The PDK used here is IHP SG13G2 with a modified .lib file: the timing, capacitance and power values were changed, while the .lef, .gds and wire RC files are unchanged. All results below are for the modified .lib, and differ from what the original PDK gives.

===== config.mk =====
export PLATFORM = ihp-sg13g2
export DESIGN_NAME = clint_bridge
export DESIGN_NICKNAME = d
export VERILOG_FILES = /design/src/rtl/clint_bridge_pkg.sv /design/src/rtl/clint_bridge.sv
export SDC_FILE = /design/constraint.sdc
export NUM_CORES = 1
export LEC_CHECK = 0
export BUFFER_PORTS_ARGS = -buffer_cell sg13g2_buf_4
export CAP_MARGIN = 20
export CELL_PAD_IN_SITES_DETAIL_PLACEMENT = 1
export CELL_PAD_IN_SITES_GLOBAL_PLACEMENT = 2
export CORE_ASPECT_RATIO = 0.8
export CORE_MARGIN = 17
export CORE_UTILIZATION = 22
export CTS_CLUSTER_DIAMETER = 150
export DETAILED_ROUTE_END_ITERATION = 7
export GPL_ROUTABILITY_DRIVEN = 0
export LIB_FILES = /design/modified/sg13g2_stdcell_typ_1p20V_25C.lib
export PLACE_DENSITY = 0.93
export SLEW_MARGIN = 40
export SYNTH_ARGS = -nofsm -noshare
export SYNTH_HDL_FRONTEND = slang
export SYNTH_SLANG_ARGS = --single-unit

===== constraint.sdc =====
create_clock -name clk -period 1.7 [get_ports clk]
set_clock_uncertainty 0.15 [all_clocks]
set_input_delay 0.085 -clock clk [delete_from_list [all_inputs] [get_ports clk]]
set_output_delay 0.085 -clock clk [all_outputs]
set_load 0.05 [all_outputs]

===== src/rtl/clint_bridge_pkg.sv =====
// clint_bridge_pkg: shared types and default address map for the
// CLINT / data-RAM request bridge (FSM states, target IDs, bases).
package clint_bridge_pkg;

    typedef enum logic [1:0] {
        IDLE   = 2'd0,
        ACCESS = 2'd1,
        HOLD   = 2'd2
    } state_e;

    typedef enum logic [1:0] {
        TGT_CLINT = 2'd0,
        TGT_RAM   = 2'd1,
        TGT_MISS  = 2'd2
    } tgt_e;

    localparam logic [63:0] DEF_CLINT_BASE = 64'h0000_0000_0200_0000;
    localparam logic [63:0] DEF_RAM_BASE   = 64'h0000_0000_8000_0000;

endpackage


===== src/rtl/clint_bridge.sv =====
// clint_bridge: routes one CPU request at a time to the CLINT or the
// data RAM and returns a single response; unmapped addresses get err.
// Ports: clk/resetn; req_* CPU request; resp_* CPU response;
// clint_* and ram_* target sides (read data valid one cycle after en).
module clint_bridge
    import clint_bridge_pkg::*;
#(
    parameter logic [63:0] CLINT_BASE = DEF_CLINT_BASE,
    parameter logic [63:0] RAM_BASE   = DEF_RAM_BASE,
    parameter int unsigned RAM_AW     = 16
) (
    input  logic        clk,
    input  logic        resetn,
    input  logic        req_valid,
    output logic        req_ready,
    input  logic [63:0] req_addr,
    input  logic [7:0]  req_we,
    input  logic [63:0] req_wdata,
    output logic        resp_valid,
    input  logic        resp_ready,
    output logic [63:0] resp_rdata,
    output logic        resp_err,
    output logic        clint_en,
    output logic [7:0]  clint_we,
    output logic [63:0] clint_addr,
    output logic [63:0] clint_wdata,
    input  logic [63:0] clint_rdata,
    output logic        ram_en,
    output logic [7:0]  ram_we,
    output logic [63:0] ram_addr,
    output logic [63:0] ram_wdata,
    input  logic [63:0] ram_rdata
);

    state_e      state;
    tgt_e        tgt_q;
    logic        rd_q;
    logic [63:0] hold_rdata;
    logic        hold_err;

    tgt_e        hit;
    logic        hs;
    logic [63:0] acc_rdata;
    logic        acc_err;

    function automatic tgt_e decode(input logic [63:0] a);
        tgt_e t;
        t = TGT_MISS;
        if (a[63:16] == CLINT_BASE[63:16])
            t = TGT_CLINT;
        else if (a[63:RAM_AW] == RAM_BASE[63:RAM_AW])
            t = TGT_RAM;
        return t;
    endfunction

    // Gated by resetn so no handshake or target strobe can leak out
    // while the bridge is held in reset.
    assign req_ready = resetn && (state == IDLE);
    assign hs        = req_valid && req_ready;
    assign hit       = decode(req_addr);

    assign clint_en    = hs && (hit == TGT_CLINT);
    assign clint_we    = req_we;
    assign clint_addr  = req_addr;
    assign clint_wdata = req_wdata;

    assign ram_en    = hs && (hit == TGT_RAM);
    assign ram_we    = req_we;
    assign ram_addr  = req_addr;
    assign ram_wdata = req_wdata;

    // Target read data is only valid in the cycle after en, i.e. ACCESS.
    always_comb begin
        acc_rdata = '0;
        if (rd_q) begin
            case (tgt_q)
                TGT_CLINT: acc_rdata = clint_rdata;
                TGT_RAM:   acc_rdata = ram_rdata;
                default:   acc_rdata = '0;
            endcase
        end
    end

    assign acc_err = (tgt_q == TGT_MISS);

    always_comb begin
        resp_valid = 1'b0;
        resp_rdata = '0;
        resp_err   = 1'b0;
        case (state)
            ACCESS: begin
                resp_valid = 1'b1;
                resp_rdata = acc_rdata;
                resp_err   = acc_err;
            end
            HOLD: begin
                resp_valid = 1'b1;
                resp_rdata = hold_rdata;
                resp_err   = hold_err;
            end
            default: ;
        endcase
    end

    always_ff @(posedge clk or negedge resetn) begin
        if (!resetn) begin
            state      <= IDLE;
            tgt_q      <= TGT_MISS;
            rd_q       <= 1'b0;
            hold_rdata <= '0;
            hold_err   <= 1'b0;
        end else begin
            case (state)
                IDLE: begin
                    if (hs) begin
                        state <= ACCESS;
                        tgt_q <= hit;
                        rd_q  <= (req_we == 8'h00);
                    end
                end
                ACCESS: begin
                    if (resp_ready) begin
                        state <= IDLE;
                    end else begin
                        // Target data vanishes after this cycle; keep a copy.
                        hold_rdata <= acc_rdata;
                        hold_err   <= acc_err;
                        state      <= HOLD;
                    end
                end
                HOLD: begin
                    if (resp_ready)
                        state <= IDLE;
                end
                default: state <= IDLE;
            endcase
        end
    end

endmodule


===== ihp-sg13g2_excerpts/config.mk =====
# Some lines of ihp-sg13g2/config.mk
# A value set with ?= is a default, which the design's own settings replace.
export DONT_USE_CELLS += \
sg13g2_lgcp_1 \
sg13g2_sighold \
sg13g2_slgcp_1 \
sg13g2_dfrbp_2
export IO_PLACER_V ?= Metal2
export IO_PLACER_H ?= Metal3
export MIN_ROUTING_LAYER    ?= Metal2
export MAX_ROUTING_LAYER    ?= Metal5

===== ihp-sg13g2_excerpts/tech.lef =====
# Some lines of ihp-sg13g2/lef/sg13g2_tech.lef
LAYER Metal1
  TYPE ROUTING ;
  DIRECTION HORIZONTAL ;
  PITCH 0.42 ;
  WIDTH 0.16 ;
END Metal1
LAYER Metal2
  TYPE ROUTING ;
  DIRECTION VERTICAL ;
  PITCH 0.48 ;
  WIDTH 0.20 ;
END Metal2
LAYER Metal3
  TYPE ROUTING ;
  DIRECTION HORIZONTAL ;
  PITCH 0.42 ;
  WIDTH 0.20 ;
END Metal3
LAYER Metal4
  TYPE ROUTING ;
  DIRECTION VERTICAL ;
  PITCH 0.48 ;
  WIDTH 0.20 ;
END Metal4
LAYER Metal5
  TYPE ROUTING ;
  DIRECTION HORIZONTAL ;
  PITCH 0.42 ;
  WIDTH 0.20 ;
END Metal5
# Some lines of ihp-sg13g2/lef/sg13g2_stdcell.lef
SITE CoreSite
  CLASS CORE ;
  SIZE 0.48 BY 3.78 ;
END CoreSite

===== ihp-sg13g2_excerpts/setRC.tcl =====
# Some lines of ihp-sg13g2/setRC.tcl
# Resistance in kohm and capacitance in pF, per um of wire. Final timing uses extracted values instead.
set_layer_rc -layer Metal2 -resistance 2.53519E-03 -capacitance 1.69121E-04
set_layer_rc -layer Metal3 -resistance 1.54329E-03 -capacitance 1.82832E-04
set_layer_rc -layer Metal4 -resistance 6.31424E-04 -capacitance 1.66454E-04
set_layer_rc -layer Metal5 -resistance 6.84051E-04 -capacitance 8.57431E-05
set_wire_rc -signal -resistance 2.07259E-03 -capacitance 1.73072E-04
set_wire_rc -clock -resistance 2.48603E-03 -capacitance 1.44812E-04

===== ihp-sg13g2_excerpts/modified/cells.lib =====
/* modified .lib (not the original values) */
/* An excerpt, not the whole library; the values are the modified ones that the flow read. It holds,
   for a selection of cell families, the type with the most total area after synthesis (run 1). Some
   cells of the worst setup path after layout (run 1) are included. Some of that path's arcs have
   their delay table, with only the index points near the path's slews and loads. Of an arc's
   conditions, only those that set its delay on the path are kept. The other tables are samples, cut
   to their first index points. Other cells, attributes and tables are omitted. */
/* /design/modified/sg13g2_stdcell_typ_1p20V_25C.lib (modified) */
library (sg13g2_stdcell_typ_1p20V_25C) {
  delay_model : table_lookup;
  capacitive_load_unit (1,pf);
  leakage_power_unit : "1pW";
  time_unit : "1ns";
  voltage_unit : "1V";
  nom_voltage : 1.2;
  power_lut_template (POWER_7x7ds1) {
    variable_1 : input_transition_time;
    variable_2 : total_output_net_capacitance;
  }
  lu_table_template (TIMING_DELAY_7x7ds1) {
    variable_1 : input_net_transition;
    variable_2 : total_output_net_capacitance;
  }
  power_lut_template (passive_POWER_7x1ds1) {
    variable_1 : input_transition_time;
  }
  cell (sg13g2_a21o_1) {
    area : 12.7008;
    cell_leakage_power : 131.386;
    pin (X) {
      direction : "output";
      function : "((A1*A2)+B1)";
      max_capacitance : 0.3;
      timing () {
        related_pin : "A1";
        timing_sense : positive_unate;
        timing_type : combinational;
        cell_rise (TIMING_DELAY_7x7ds1) {
          index_1 ("0.0186, 0.0966, 0.174");
          index_2 ("0.001, 0.0234, 0.039");
          values ( \
            "0.0549227, 0.102993, 0.132922", \
            "0.0793172, 0.127472, 0.157387", \
            "0.0966056, 0.145524, 0.175462" \
          );
        }
      }
    }
    pin (A1) {
      direction : "input";
      capacitance : 0.00334262;
    }
    pin (A2) {
      direction : "input";
      capacitance : 0.00345303;
    }
    pin (B1) {
      direction : "input";
      capacitance : 0.0032369;
    }
  }
  cell (sg13g2_and2_1) {
    area : 9.072;
    cell_leakage_power : 74.3094;
    pin (X) {
      direction : "output";
      function : "(A*B)";
      max_capacitance : 0.3;
      timing () {
        related_pin : "A";
        timing_sense : positive_unate;
        timing_type : combinational;
        cell_rise (TIMING_DELAY_7x7ds1) {
          index_1 ("0.0186, 0.0966");
          index_2 ("0.001, 0.0234, 0.039");
          values ( \
            "0.053038, 0.108066, 0.143028", \
            "0.0787898, 0.134596, 0.169498" \
          );
        }
      }
    }
    pin (A) {
      direction : "input";
      capacitance : 0.0030765;
    }
    pin (B) {
      direction : "input";
      capacitance : 0.00306871;
    }
  }
  cell (sg13g2_buf_1) {
    area : 7.2576;
    cell_leakage_power : 91.5631;
    pin (X) {
      direction : "output";
      function : "A";
      max_capacitance : 0.3;
      timing () {
        related_pin : "A";
        timing_sense : positive_unate;
        timing_type : combinational;
        cell_rise (TIMING_DELAY_7x7ds1) {
          index_1 ("0.0186, 0.0966, 0.174");
          index_2 ("0.0234, 0.039, 0.0648, 0.108");
          values ( \
            "0.0807205, 0.111224, 0.161573, 0.245678", \
            "0.10446, 0.135012, 0.185283, 0.269517", \
            "0.119545, 0.15004, 0.200395, 0.284516" \
          );
        }
      }
      internal_power () {
        related_pin : "A";
        rise_power (POWER_7x7ds1) {
          index_1 ("0.0186, 0.0966");
          index_2 ("0.001, 0.0234");
          values ( \
            "0.00565728, 0.00606318", \
            "0.00538862, 0.00572132" \
          );
        }
      }
    }
    pin (A) {
      direction : "input";
      capacitance : 0.00196915;
    }
  }
  cell (sg13g2_buf_4) {
    area : 14.5152;
    pin (X) {
      direction : "output";
      function : "A";
      max_capacitance : 1.2;
      timing () {
        related_pin : "A";
        timing_sense : positive_unate;
        timing_type : combinational;
        cell_rise (TIMING_DELAY_7x7ds1) {
          index_1 ("0.0966, 0.174");
          index_2 ("0.001, 0.0936");
          values ( \
            "0.0787934, 0.132548", \
            "0.0994483, 0.154934" \
          );
        }
      }
    }
    pin (A) {
      direction : "input";
      capacitance : 0.00322087;
    }
  }
  cell (sg13g2_dfrbpq_1) {
    area : 48.9888;
    cell_leakage_power : 224.627;
    pin (Q) {
      direction : "output";
      function : "IQ";
      max_capacitance : 0.3;
      timing () {
        related_pin : "CLK";
        timing_sense : non_unate;
        timing_type : rising_edge;
        cell_rise (TIMING_DELAY_7x7ds1) {
          index_1 ("0.0186, 0.0966, 0.174");
          index_2 ("0.001, 0.0234");
          values ( \
            "0.142244, 0.201616", \
            "0.176434, 0.236329", \
            "0.199792, 0.259578" \
          );
        }
      }
    }
    pin (CLK) {
      direction : "input";
      capacitance : 0.00290816;
      internal_power () {
        rise_power (passive_POWER_7x1ds1) {
          index_1 ("0.0186, 0.0966");
          values ( \
            "0.0121515, 0.0117266" \
          );
        }
      }
    }
    pin (D) {
      direction : "input";
      capacitance : 0.0014906;
    }
    pin (RESET_B) {
      direction : "input";
      capacitance : 0.00534099;
    }
    ff (IQ,IQN) {
      clear : "RESET_B'";
      clocked_on : "CLK";
      next_state : "D";
    }
  }
  cell (sg13g2_inv_1) {
    area : 5.4432;
    cell_leakage_power : 38.432;
    pin (Y) {
      direction : "output";
      function : "!(A)";
      max_capacitance : 0.3;
      timing () {
        related_pin : "A";
        timing_sense : negative_unate;
        timing_type : combinational;
        cell_rise (TIMING_DELAY_7x7ds1) {
          index_1 ("0.0186, 0.0966");
          index_2 ("0.001, 0.0234");
          values ( \
            "0.0152179, 0.0628237", \
            "0.0294767, 0.0942605" \
          );
        }
      }
    }
    pin (A) {
      direction : "input";
      capacitance : 0.00237998;
    }
  }
  cell (sg13g2_mux2_1) {
    area : 18.144;
    cell_leakage_power : 162.584;
    pin (X) {
      direction : "output";
      function : "(!S*A0)+(S*A1)";
      max_capacitance : 0.3;
      timing () {
        related_pin : "S";
        timing_sense : positive_unate;
        timing_type : combinational;
        when : "(!A0 * A1)";
        cell_rise (TIMING_DELAY_7x7ds1) {
          index_1 ("0.174, 0.3294");
          index_2 ("0.001, 0.0234");
          values ( \
            "0.0792947, 0.120461", \
            "0.0993621, 0.141934" \
          );
        }
      }
    }
    pin (A0) {
      direction : "input";
      capacitance : 0.00236347;
    }
    pin (A1) {
      direction : "input";
      capacitance : 0.00245192;
    }
    pin (S) {
      direction : "input";
      capacitance : 0.00429276;
    }
  }
  cell (sg13g2_nand2_1) {
    area : 7.2576;
    cell_leakage_power : 49.5598;
    pin (Y) {
      direction : "output";
      function : "!(A*B)";
      max_capacitance : 0.3;
      timing () {
        related_pin : "B";
        timing_sense : negative_unate;
        timing_type : combinational;
        cell_fall (TIMING_DELAY_7x7ds1) {
          index_1 ("0.0186, 0.0966, 0.174");
          index_2 ("0.001, 0.0234");
          values ( \
            "0.0171798, 0.0628058", \
            "0.0292503, 0.0808794", \
            "0.0362459, 0.0962159" \
          );
        }
      }
      internal_power () {
        related_pin : "B";
        rise_power (POWER_7x7ds1) {
          index_1 ("0.0186, 0.0966");
          index_2 ("0.001, 0.0234");
          values ( \
            "0.00151534, 0.00162995", \
            "0.00139683, 0.0015242" \
          );
        }
      }
    }
    pin (A) {
      direction : "input";
      capacitance : 0.00294365;
    }
    pin (B) {
      direction : "input";
      capacitance : 0.00303768;
    }
  }
  cell (sg13g2_nor4_1) {
    area : 10.8864;
    cell_leakage_power : 48.8833;
    pin (Y) {
      direction : "output";
      function : "!(A+B+C+D)";
      max_capacitance : 0.3;
      timing () {
        related_pin : "A";
        timing_sense : negative_unate;
        timing_type : combinational;
        cell_rise (TIMING_DELAY_7x7ds1) {
          index_1 ("0.0186, 0.0966");
          index_2 ("0.001, 0.0234, 0.039");
          values ( \
            "0.0590937, 0.195127, 0.288645", \
            "0.0719921, 0.208423, 0.302178" \
          );
        }
      }
    }
    pin (A) {
      direction : "input";
      capacitance : 0.00250887;
    }
    pin (B) {
      direction : "input";
      capacitance : 0.00252252;
    }
    pin (C) {
      direction : "input";
      capacitance : 0.00249676;
    }
    pin (D) {
      direction : "input";
      capacitance : 0.00237938;
    }
  }
  cell (sg13g2_o21ai_1) {
    area : 9.072;
    cell_leakage_power : 77.2504;
    pin (Y) {
      direction : "output";
      function : "!((A1+A2)*B1)";
      max_capacitance : 0.3;
      timing () {
        related_pin : "A2";
        timing_sense : negative_unate;
        timing_type : combinational;
        cell_rise (TIMING_DELAY_7x7ds1) {
          index_1 ("0.0186, 0.0966");
          index_2 ("0.001, 0.0234");
          values ( \
            "0.0502961, 0.186073", \
            "0.0755918, 0.216713" \
          );
        }
      }
    }
    pin (A1) {
      direction : "input";
      capacitance : 0.00380985;
    }
    pin (A2) {
      direction : "input";
      capacitance : 0.00377488;
    }
    pin (B1) {
      direction : "input";
      capacitance : 0.00362688;
    }
  }
  cell (sg13g2_or4_1) {
    area : 14.5152;
    cell_leakage_power : 71.9832;
    pin (X) {
      direction : "output";
      function : "(A+B+C+D)";
      max_capacitance : 0.3;
      timing () {
        related_pin : "A";
        timing_sense : positive_unate;
        timing_type : combinational;
        cell_rise (TIMING_DELAY_7x7ds1) {
          index_1 ("0.0186, 0.0966");
          index_2 ("0.001, 0.0234");
          values ( \
            "0.045934, 0.0932899", \
            "0.0752284, 0.12248" \
          );
        }
      }
    }
    pin (A) {
      direction : "input";
      capacitance : 0.002769;
    }
    pin (B) {
      direction : "input";
      capacitance : 0.00267195;
    }
    pin (C) {
      direction : "input";
      capacitance : 0.0026369;
    }
    pin (D) {
      direction : "input";
      capacitance : 0.00254905;
    }
  }
  cell (sg13g2_xnor2_1) {
    area : 14.5152;
    cell_leakage_power : 91.5405;
    pin (Y) {
      direction : "output";
      function : "!(A^B)";
      max_capacitance : 0.3;
      timing () {
        related_pin : "A";
        timing_sense : non_unate;
        timing_type : combinational;
        cell_rise (TIMING_DELAY_7x7ds1) {
          index_1 ("0.0186, 0.0966");
          index_2 ("0.001, 0.0234");
          values ( \
            "0.0342695, 0.117441", \
            "0.0516208, 0.137707" \
          );
        }
      }
    }
    pin (A) {
      direction : "input";
      capacitance : 0.00494718;
    }
    pin (B) {
      direction : "input";
      capacitance : 0.00447771;
    }
  }
}

(results with the modified .lib)
# After elaboration in Yosys (flattened, before gate mapping)

Index checks and enable logic that the tools add are counted.

Output and inout port bits: 341
Input bits: 268
Logic and storage cells: 38
Flip-flop bits (word level): 70

Reduce and logical (&&, ||, !) cells: 12
Mux-type cells: 11
Bitwise logic cells: 1
Eq/ne operators: 9

Operator list:

| cell                 | number |
|---|---|
| $pmux 64 s2          | 2 |
| $mux 64              | 1 |
| $eq 48x10->1 const B | 1 |
| $eq 48x16->1 const B | 1 |
| $mux 2               | 5 |
| $logic_not 8->1      | 1 |
| $eq 2x1->1 const B   | 3 |
| $logic_not 2->1      | 3 |
| $pmux 2 s3           | 1 |
| $reduce_and 2->1     | 3 |
| $eq 2x2->1 const B   | 2 |
| $logic_and 1x1->1    | 4 |
| $ne 2x2->1 const B   | 2 |
| $pmux 1 s2           | 1 |
| $reduce_or 2->1      | 1 |
| $mux 1               | 1 |
| $not 1->1            | 1 |

# Depth between registers and ports, before layout

Gate-level depths: netlist (run 1).

Word-level depth: 5
Gate-level depth with buffers: 8
Gate-level depth less buffers: 5

# Least setup slack after synthesis (run 1)

OpenSTA, ideal clock, no wires.

Path kind: reg2out
Start: reg state[1]
End: out resp_rdata[35]
Path slack: 0.710 ns
Buffers on the path: 3
Data required time: 1.465 ns
Stages on the path, launching flop included: 6
Arrival: 0.755 ns
Path through: dfrbpq_1 > nand2b_1 > buf_2 > buf_2 > buf_2 > o21ai_1

Word-level cells in the longest chain between the ends: 2
Elaborated cells between the ends (all ways): 3
Classes of those cells: 2 x eq/ne; 1 x mux

RTL lines:

| element                                  | line                | text |
|---|---|---|
| start: declaration                       | clint_bridge.sv:35  | `state_e state;` |
| start signal: assignment                 | clint_bridge.sv:107 | `state <= IDLE;` |
| start signal: assignment                 | clint_bridge.sv:116 | `state <= ACCESS;` |
| start signal: assignment                 | clint_bridge.sv:123 | `state <= IDLE;` |
| $eq 2x2->1 or $eq 2x1->1 (tied branches) | clint_bridge.sv:90  | `case (state)` |
| $pmux 64 s2 *                            | clint_bridge.sv:90  |  |
| end: declaration                         | clint_bridge.sv:21  | `output logic [63:0] resp_rdata,` |

Every way passes the cells marked *; elsewhere a longest branch is shown, timed or not.

# Final worst setup path (run 1)

Start: reg tgt_q[0]
End: out resp_rdata[3]

Word-level cells in the longest chain between the ends: 4
Elaborated cells between the ends (all ways): 5
Classes of those cells: 1 x eq/ne; 3 x mux; 1 x reduce/logical

RTL lines:

| element                                       | line                | text |
|---|---|---|
| start: declaration                            | clint_bridge.sv:36  | `tgt_e tgt_q;` |
| start signal: assignment                      | clint_bridge.sv:117 | `tgt_q <= hit;` |
| $eq 2x1->1 or $logic_not 2->1 (tied branches) | clint_bridge.sv:76  | `case (tgt_q)` |
| $pmux 64 s2 *                                 | clint_bridge.sv:76  |  |
| $mux 64 *                                     | clint_bridge.sv:75  | `if (rd_q) begin` |
| $pmux 64 s2 *                                 | clint_bridge.sv:90  |  |

Marked as above.

# Use of the excerpt's cells after synthesis (run 1)

Instances and area:

| cell                          | number | area (µm²) |
|---|---|---|
| dfrbpq_1                      | 70     | 3429.2 |
| buf_1                         | 282    | 2046.6 |
| nand2_1                       | 196    | 1422.5 |
| o21ai_1                       | 131    | 1188.4 |
| mux2_1                        | 64     | 1161.2 |
| nor4_1                        | 12     | 130.6 |
| buf_4                         | 6      | 87.1 |
| or4_1                         | 2      | 29.0 |
| a21o_1                        | 2      | 25.4 |
| and2_1                        | 2      | 18.1 |
| xnor2_1                       | 1      | 14.5 |
| inv_1                         | 2      | 10.9 |
| types not in the excerpt (14) | 49     | 787.4 |
| all cells                     | 819    | 10351.2 |

# Slew, load and delay along the final worst setup path (run 1)

Loads are pin plus wire capacitance. Wire resistance can move a delay away from a plain table lookup.

Path kind: reg2out
Launch clock arrival: 0.1782 ns

Arcs:

| cell          | pins     | edge in and out | wire delay to the input (ns) | input transition (ns) | load capacitance (pF) | cell delay (ns) |
|---|---|---|---|---|---|---|
| dfrbpq_1      | CLK -> Q | rise -> rise    | 0.0000                       | 0.0181                | 0.0188                | 0.1892 |
| buf_1         | A -> X   | rise -> rise    | 0.0002                       | 0.0765                | 0.0436                | 0.1368 |
| buf_1         | A -> X   | rise -> rise    | 0.0004                       | 0.1280                | 0.0611                | 0.1830 |
| mux2_1        | S -> X   | rise -> rise    | 0.0004                       | 0.1771                | 0.0026                | 0.0827 |
| dlygate4sd3_1 | A -> X   | rise -> rise    | 0.0000                       | 0.0174                | 0.0043                | 0.2492 |
| nand2_1       | B -> Y   | rise -> fall    | 0.0000                       | 0.0275                | 0.0140                | 0.0452 |
| o21ai_1       | A2 -> Y  | fall -> rise    | 0.0003                       | 0.0460                | 0.0106                | 0.1181 |
| buf_4         | A -> X   | rise -> rise    | 0.0002                       | 0.1193                | 0.0531                | 0.1149 |

Arrival: 1.2997 ns
Data required time: 1.4650 ns
Path slack: 0.1653 ns

(results with the modified .lib)
==> flow_metrics.tcl, run 1 <==
set metrics [dict create \
    timing.hold.ws_ns 0.003151 \
    fin_total_pwr_uw 5733 \
    hold_class "input port to flip-flop" \
    sw_frac_of_total_pct 19.44 \
    drt_wl_total_um 40000 \
    std_cell_rows 50 \
    min_period_over_period_pct 90.28 \
    clock-sinks 70 \
    worstPathArrival_ns 1.30 \
    drt-pass1-iter-count 8 \
    drtAntennaViolNets 0 \
    layout_setup_ws_ns 0.1653 \
    outcome "complete, but fails checks" \
    power_frac_clock_pct 38.4 \
    track_usage_pct 8.071 \
    synth_compound_area_share_pct 11.81 \
    failed_checks "fanout limit" \
    synth_xor_area_share_pct 0.1402 \
    path_clk_slew_ns 0.02 \
    yosysSeqAreaShare_pct 33.13 \
    synthMuxAreaShare_pct 11.22 \
    taps 0 \
    setup_viol 0 \
    antenna_found_initial 0 \
    min_to "state[0]" \
    yosys.area_share.simple_pct 17.34 \
    p_int_uw 4617 \
    die-height_um 228.0 \
    path_max_fanout 8 \
    seqPwrFrac_pct 43.2 \
    start_util_pct 22.64 \
    dieArea_um2 63050 \
    yosys_warnings 1 \
    layout.nets 1370 \
    grt_overflow_total 0 \
    dpl_worst_slack_ns 0.5024 \
    grt_max_degree 17 \
    cap_violations 0 \
    rrSetupSlack_ns 0.31 \
    syn_avg_cell_area_um2 12.64 \
    fin_crit_ns 1.535 \
    synth_comb_area_leader "buffers and inverters" \
    setup-tns-final_ns 0 \
    drive_above_1_share_pct 36.13 \
    vias_per_cell 5.553 \
    clock.fmax_mhz 651.6 \
    drtIter0Drc 314 \
    critPathKind "flip-flop to primary output" \
    insertion_delay_ns 0.19 \
    grt_pass1_vias 6800 \
    io_buffers 368 \
    syn-num-nets 1087 \
    ios 609 \
    cts-root-buf "buf_8" \
    p_leak_uw 1.290 \
    maxSlewViolCount 0 \
    critPathLaunchType "flip-flop" \
    cts.path.max_buffers 2 \
    ys_ff_latch 70 \
    p_per_area_nw_per_um2 343.5 \
    end_kind "primary output" \
    rr_worst_depth 6 \
    die_x_um 276.5 \
    drc 0 \
    ir_drop_mv 5.772 \
    dp_cells 944 \
    cts_tree "done" \
    hold_start "req_valid" \
    dp_hpwl_um 30990 \
    antenna_cells 0 \
    htree_levels 4 \
    cts_setup_buffers 0 \
    hold_violations 0 \
    synth_cell_type_count 26 \
    wire_per_inst_um 36.04 \
    grt_pass1_wl_um 56460 \
    drv_fanout 1 \
    syn_to_final_growth_pct 61.24 \
    hold_depth 3 \
    core_um2 45720 \
    cts_buffers 17 \
    r2r_start "state[1]" \
    vias 6164 \
    switchingPower_uw 1114 \
    slew_headroom_pct 92.70 \
    netlist_instances 819 \
    tightest_slew_ns 0.1829 \
    instances_no_fill 1110 \
    required_ns 1.46 \
    r2r_end "tgt_q[1]" \
    combPwrFrac_pct 18.4 \
    syn_area_um2 10350 \
    grt_setup_unrepaired "no" \
]
## critical path, stage by stage (launching register included)
cell and delay, ns:
dfrbpq_1 0.19, buf_1 0.14, buf_1 0.18, mux2_1 0.08
dlygate4sd3_1 0.25, nand2_1 0.05, o21ai_1 0.12, buf_4 0.11
## stage by stage
step / util, % / area, um2
after floorplan: - / 10350
after global placement: 29.58 / 13520
after detailed placement: 29.58 / 13520
after CTS: 36.50 / 16690
after global routing: 36.50 / 16690
final: 36.50 / 16690
## how the worst max path moves through the flow
| stage | startpoint | to | slack [ns] | cells past startpoint |
|---|---|---|---|---|
| 6_report | tgt_q[0] | resp_rdata[3] | 0.17 | 7 |
| 3_3_place_gp | tgt_q[1] | resp_rdata[54] | 0.52 | 6 |
| 5_1_grt | tgt_q[0] | resp_rdata[54] | 0.05 | 7 |
| 2_1_floorplan | state[1] | resp_rdata[35] | 0.71 | 5 |
| 4_1_cts | tgt_q[0] | resp_rdata[54] | 0.09 | 7 |
| 3_5_place_dp | tgt_q[1] | resp_rdata[54] | 0.50 | 6 |
## routing by layer
metal / GRT usage, % / share of wire [%] / up-vias / routed length (um)
Metal2: 19.27 / 52 / 2989 / 21000
Metal5: 0 / 0.087 / - / 35
Metal4: 0.5270 / 2.1 / 12 / 858
Metal3: 13.20 / 45 / 114 / 18110
Metal1: - / - / 3049 / -
## final cells by class
class / instances / area (um2)
Fill cell: 3237 / 29030
Timing Repair Buffer: 582 / 8163
Multi-Input combinational cell: 429 / 4193
Sequential cell: 70 / 3429
Clock buffer: 27 / 894.5
Inverter: 2 / 10.89
## power groups by stage
stage / Combinational, uW / Sequential (uW) / Clock [uW]
2_1_floorplan: 832 / 2490 / 0
3_3_place_gp: 855 / 2490 / 0
3_5_place_dp: 862 / 2490 / 0
4_1_cts: 1050 / 2480 / 2240
5_1_grt: 1110 / 2470 / 2310
6_report: 1050 / 2480 / 2200
## synth_stat cells
cell type / number / area share [%]
nor2_1: 3 / 0.21
nor4_2: 2 / 0.42
buf_4: 6 / 0.84
xnor2_1: 1 / 0.14
and4_1: 1 / 0.14
or2_1: 1 / 0.088
nand3_1: 3 / 0.26
nor4_1: 12 / 1.3
nand4_1: 1 / 0.11
buf_1: 282 / 20
a21o_1: 2 / 0.25
nand3b_1: 1 / 0.12
buf_16: 7 / 3.1
nor2b_1: 1 / 0.088
nand2b_1: 3 / 0.26
inv_1: 2 / 0.11
a21oi_1: 1 / 0.088
dfrbpq_1: 70 / 33
buf_8: 4 / 0.91
or4_1: 2 / 0.28
nor3_1: 2 / 0.18
mux2_1: 64 / 11
buf_2: 19 / 1.7
nand2_1: 196 / 14
o21ai_1: 131 / 11
and2_1: 2 / 0.18
## cells in the final DEF (no fill, tap or decap), drive strengths merged, types with 3 or more instances in the layout
| master | instances |
|---|---|
| buf | 470 |
| dfrbpq | 70 |
| dlygate4sd3 | 139 |
| mux2 | 64 |
| nand2 | 196 |
| nand2b | 3 |
| nand3 | 3 |
| nor2 | 3 |
| nor4 | 14 |
| o21ai | 131 |
## registers in the layout (all words and copies together) (netlist names)
register    flops
rd_q            1
state           2
tgt_q           2
hold_err        1
hold_rdata     64
## logic make-up after synthesis
kind of cell	Yosys count
simple gates	230
xor+xnor	1
compound gates	134
mux	64
buf+inv	320
flops	70
## what timing repair did
item,in CTS,in global routing
endpoints found under the hold margin,70,0
endpoints found under the setup margin,0,1
resized for setup,0,1
hold buffers,139,0
Power figures use the tool's default switching activity.
==> run 2, diff against run 1 <==
--- a/config.mk
+++ b/config.mk
@@ -12,10 +12,10 @@
 export CORE_ASPECT_RATIO = 0.8
 export CORE_MARGIN = 17
-export CORE_UTILIZATION = 22
+export CORE_UTILIZATION = 20
 export CTS_CLUSTER_DIAMETER = 150
 export DETAILED_ROUTE_END_ITERATION = 7
 export GPL_ROUTABILITY_DRIVEN = 0
 export LIB_FILES = /design/modified/sg13g2_stdcell_typ_1p20V_25C.lib
-export PLACE_DENSITY = 0.93
+export PLACE_DENSITY = 0.85
 export SLEW_MARGIN = 40
 export SYNTH_ARGS = -nofsm -noshare
==> constraint.sdc (replaced) <==
create_clock -name clk -period 1.42 [get_ports clk]
set_clock_uncertainty 0.15 [all_clocks]
set_input_delay 0.071 -clock clk [delete_from_list [all_inputs] [get_ports clk]]
set_output_delay 0.071 -clock clk [all_outputs]
set_load 0.01 [all_outputs]
(results with the modified .lib)
==> flow_metrics.tcl, run 2 (synthesis results as in run 1) <==
set metrics [dict create \
    place_area_um2 13620 \
    ir_drop_mv 9.040 \
    hold_class "input port to flip-flop" \
    dp_cells 956 \
    cts.path.max_buffers 2 \
    grt_pass1_vias 7337 \
    wire_per_inst_um 38.34 \
    failed_checks "fanout limit" \
    layout.nets 1464 \
    std_cell_rows 53 \
    path_clk_slew_ns 0.02 \
    final_cell_mix "buf_4, dlygate4sd3_1, nand2_1, o21ai_1, buf_1" \
    antenna_found_initial 0 \
    dieArea_um2 68480 \
    cts_setup_buffers 0 \
    p_per_area_nw_per_um2 376.8 \
    fin_crit_ns 1.315 \
    grt_pass1_wl_um 62630 \
    critPathLaunchType "flip-flop" \
    drv_fanout 1 \
    drc 0 \
    largest_register "hold_rdata" \
    setup-tns-final_ns 0 \
    maxSlewViolCount 0 \
    die-height_um 237.5 \
    vias 6496 \
    die_x_um 288.4 \
    largest_register_ff_count 64 \
    io_buffers 368 \
    insertion_delay_ns 0.18 \
    dp_hpwl_um 32260 \
    core_um2 50870 \
    path_max_fanout 6 \
    setup_viol 0 \
    cts_buffers 17 \
    p_leak_uw 1.459 \
    cts-root-buf "buf_8" \
    top_regs "hold_rdata (64), state (2), tgt_q (2)" \
    grt_max_degree 17 \
    fin_total_pwr_uw 6839 \
    ios 609 \
    end_kind "primary output" \
    cts_tree "done" \
    rr_worst_depth 7 \
    vias_per_cell 5.395 \
    drt-pass1-iter-count 4 \
    syn_to_final_growth_pct 75.32 \
    stdcell_area_um2 18150 \
    outcome "complete, but fails checks" \
    drt_wl_total_um 46170 \
    drtAntennaViolNets 0 \
    worstPathArrival_ns 1.09 \
    final_common_cell "buf_4" \
    min_period_over_period_pct 92.62 \
    drive_above_1_share_pct 34.05 \
    slew_headroom_pct 91.38 \
    instances_no_fill 1204 \
    taps 0 \
    hold_depth 4 \
    start_util_pct 20.35 \
    grt_overflow_total 0 \
    clock-sinks 70 \
    tightest_slew_ns 0.2162 \
    grt_setup_unrepaired "no" \
    required_ns 1.20 \
    critPathKind "flip-flop to primary output" \
    hold_violations 0 \
    cap_violations 0 \
    antenna_cells 0 \
    htree_levels 4 \
    track_usage_pct 8.243 \
    clock.fmax_mhz 760.3 \
    drtIter0Drc 324 \
]
run 2: worst max-delay path, cell delays in order (launching register included):
cell and delay [ns]:
dfrbpq_2 0.17, buf_8 0.07, buf_2 0.06, buf_1 0.06
mux2_1 0.08, dlygate4sd3_1 0.26, nand2_1 0.05, o21ai_1 0.09
buf_4 0.08
run 2: final timing paths:
| path | endpoint | start | slack, ns |
|---|---|---|---|
| max reg2reg | hold_rdata[45] | tgt_q[1] | 0.12 |
| min reg2reg | hold_rdata[35] | hold_rdata[35] | 0.08 |
| min | state[0] | req_valid | 0.01 |
| max | resp_rdata[23] | tgt_q[0] | 0.10 |
| min in group asynchronous | hold_rdata[18] | resetn | 0.19 |
| max in group asynchronous | hold_rdata[3] | resetn | 0.39 |
run 2: where the power goes:
part,total (uW),internal (uW),switching [uW]
logic,1230,743,484
clock network,2650,1900,743
registers,2960,2960,4.30
run 2: layer usage:
| layer | up-vias | wire (um) | global-route usage (%) |
|---|---|---|---|
| Metal3 | 85 | 20850 | 13.34 |
| Metal4 | 0 | 644 | 0.3355 |
| Metal1 | 3230 | - | - |
| Metal5 | - | 0 | 0 |
| Metal2 | 3181 | 24670 | 20.17 |
run 2: what timing repair did:
| action | 4_1_cts | 5_1_grt |
|---|---|---|
| setup endpoints to repair | 0 | 33 |
| hold buffers | 197 | 24 |
| gates resized for setup | 0 | 7 |
| hold endpoints to repair | 231 | 45 |
run 2: layout make-up:
cell class                 instances  area [um2]
timing repair buffer             676        9618
multi-input combinational        429        4193
fill                            3606       32720
sequential                        70        3431
inverter                           2       10.89
clock buffer                      27       894.5
run 2: per-stage QoR:
stage	utilization [%]	hold slack [ns]	setup WS (ns)
finish	35.67	0.01414	0.1047
global placement	26.78	-0.007946	0.3575
detailed placement	26.78	-0.007946	0.3496
global route	35.67	0.01693	0.002940
floorplan	-	-0.03578	0.6313
CTS	34.86	-0.04080	0.009260
==> run 3, diff against run 2 <==
Settings changed: CORE_UTILIZATION 20 to 18, PLACE_DENSITY 0.85 to 0.81.
Clock period 1.42 ns to 1.05 ns, I/O delays scaled along.
(results with the modified .lib)
==> flow_metrics.tcl, run 3 (synthesis results as in run 1) <==
set metrics [dict create \
    p_leak_uw 1.672 \
    antenna_found_initial 0 \
    insertion_delay_ns 0.18 \
    grt_overflow_total 0 \
    drt-pass1-iter-count 4 \
    instances_no_fill 1239 \
    ios 609 \
    cts_tree "done" \
    taps 0 \
    combPwrFrac_pct 18.7 \
    std_cell_rows 56 \
    hold_depth 5 \
    dp_hpwl_um 32260 \
    grt_max_degree 17 \
    path_clk_slew_ns 0.02 \
    drtIter0Drc 236 \
    maxSlewViolCount 0 \
    cpPeakStageDelay_ns 0.29 \
    cp_common_cell "dlygate4sd3_1" \
    power_frac_clock_pct 38.2 \
    cp.buffers_inverters 4 \
    clock.fmax_mhz 947.4 \
    critPathLaunchType "input port" \
    antenna_cells 0 \
    sw_frac_of_total_pct 17.83 \
    cts.path.max_buffers 2 \
    cts_buffers 17 \
    io_buffers 368 \
    largest_register "hold_rdata" \
    seqPwrFrac_pct 43.2 \
    path_delay_family "buffers and inverters" \
    grt_setup_unrepaired "yes" \
    grt_pass1_wl_um 62890 \
    vias_per_cell 5.384 \
    ir_drop_mv 16.24 \
    cap_violations 0 \
    die_x_um 302.1 \
    min_period_over_period_pct 100.5 \
    final_core_util_pct 33.87 \
    required_ns 0.96 \
    drive_above_1_share_pct 41.24 \
    htree_levels 4 \
    drt_wl_total_um 47310 \
    vias 6671 \
    cp_cell_sequence "dlygate4sd3_1 -> buf_4 -> nor4_1 -> nand4_1 -> buf_2 -> dlygate4sd3_1 -> o21ai_1" \
    largest_register_ff_count 64 \
    crit_slowest_cell "dlygate4sd3_1" \
    core_um2 56590 \
    grt_pass1_vias 7277 \
    critPathKind "input port to flip-flop" \
    final_cell_mix "buf_4, dlygate4sd3_1, nand2_1, o21ai_1, dfrbpq_1" \
    fin_crit_ns 1.056 \
    cp.depth 7 \
    worstPathArrival_ns 0.96 \
    hold_violations 1 \
    setup_viol 1 \
    slew_headroom_pct 92.57 \
    final_common_cell "buf_4" \
    layout.nets 1499 \
    outcome "complete, but fails checks" \
    layout_setup_ws_ns -0.005559 \
    fillCellCount 3987 \
    p_int_uw 7634 \
    clock-sinks 70 \
    syn_to_final_growth_pct 85.19 \
    drv_fanout 1 \
    path_max_fanout 3 \
    drtAntennaViolNets 0 \
    die-height_um 248.5 \
    switchingPower_uw 1657 \
    track_usage_pct 7.614 \
    tightest_slew_ns 0.1864 \
    end_kind "flip-flop" \
    dp_cells 963 \
    wire_per_inst_um 38.18 \
    timing.hold.ws_ns -0.02286 \
    failed_checks "hold timing, fanout limit, setup timing" \
    start_util_pct 18.29 \
    cts-root-buf "buf_8" \
    dpl_worst_slack_ns 0.04466 \
    drc 0 \
    dieArea_um2 75070 \
    top_regs "hold_rdata (64), state (2), tgt_q (2)" \
    rr_worst_depth 6 \
    p_per_area_nw_per_um2 484.8 \
    hold_class "input port to flip-flop" \
]
## run 3: layout make-up
| cell class | count | area, um2 | share of cell area, % |
|---|---|---|---|
| repair buffers | 711 | 10450 | 54.50 |
| multi-input cells | 429 | 4384 | 22.87 |
| flip-flops and latches | 70 | 3433 | 17.91 |
| clock buffers | 27 | 894.5 | 4.666 |
| inverters | 2 | 10.89 | 0.05679 |
## run 3: power groups by stage
stage,Combinational [uW],Clock [uW],Sequential (uW)
2_1_floorplan,578,0,4030
3_3_place_gp,1080,0,4030
3_5_place_dp,1090,0,4030
4_1_cts,1640,3610,4010
5_1_grt,1850,3720,4010
6_report,1740,3550,4010
## run 3: timing repair
| item | CTS | global route |
|---|---|---|
| endpoints found under the hold margin | 229 | 21 |
| pin swaps | 5 | 74 |
| cloned | 0 | 0 |
| endpoints found under the setup margin | 63 | 87 |
| hold buffers | 199 | 24 |
| resized for setup | 52 | 119 |
| setup buffers | 2 | 26 |
## run 3: through the flow
stage | cell area [um2] | TNS [ns] | power [uW]
after floorplan | 10350 | 0 | 4609
after global placement | 13690 | 0 | 5108
after detailed placement | 13690 | 0 | 5120
after CTS | 18080 | -0.005221 | 9253
after global routing | 19170 | -1.261 | 9579
final | 19170 | -0.005559 | 9293
## run 3: worst paths after layout
kind / start / endpoint / slack, ns
hold / removal: req_addr[46] / tgt_q[1] / -0.02
setup / recovery: req_addr[62] / tgt_q[0] / -0.006
min in group asynchronous: resetn / hold_rdata[54] / 0.01
max in group asynchronous: resetn / hold_rdata[32] / 0.49
hold reg to reg: hold_rdata[5] / hold_rdata[5] / 0.08
setup reg to reg: tgt_q[0] / hold_rdata[7] / 0
## run 3: tightest hold or removal path: stages
cell and delay (ns):
buf_4 0.05, nor2_1 0.02, nand2_1 0.04, or4_1 0.07, o21ai_1 0.04
## run 3: routing by layer
metal   up-vias  global-route usage, %  routed length (um)
Metal3      124                  12.17               20470
Metal5        -                      0                   0
Metal2     3242                  18.54               25850
Metal4        0                 0.3726                 985
Metal1     3305                      -                   -
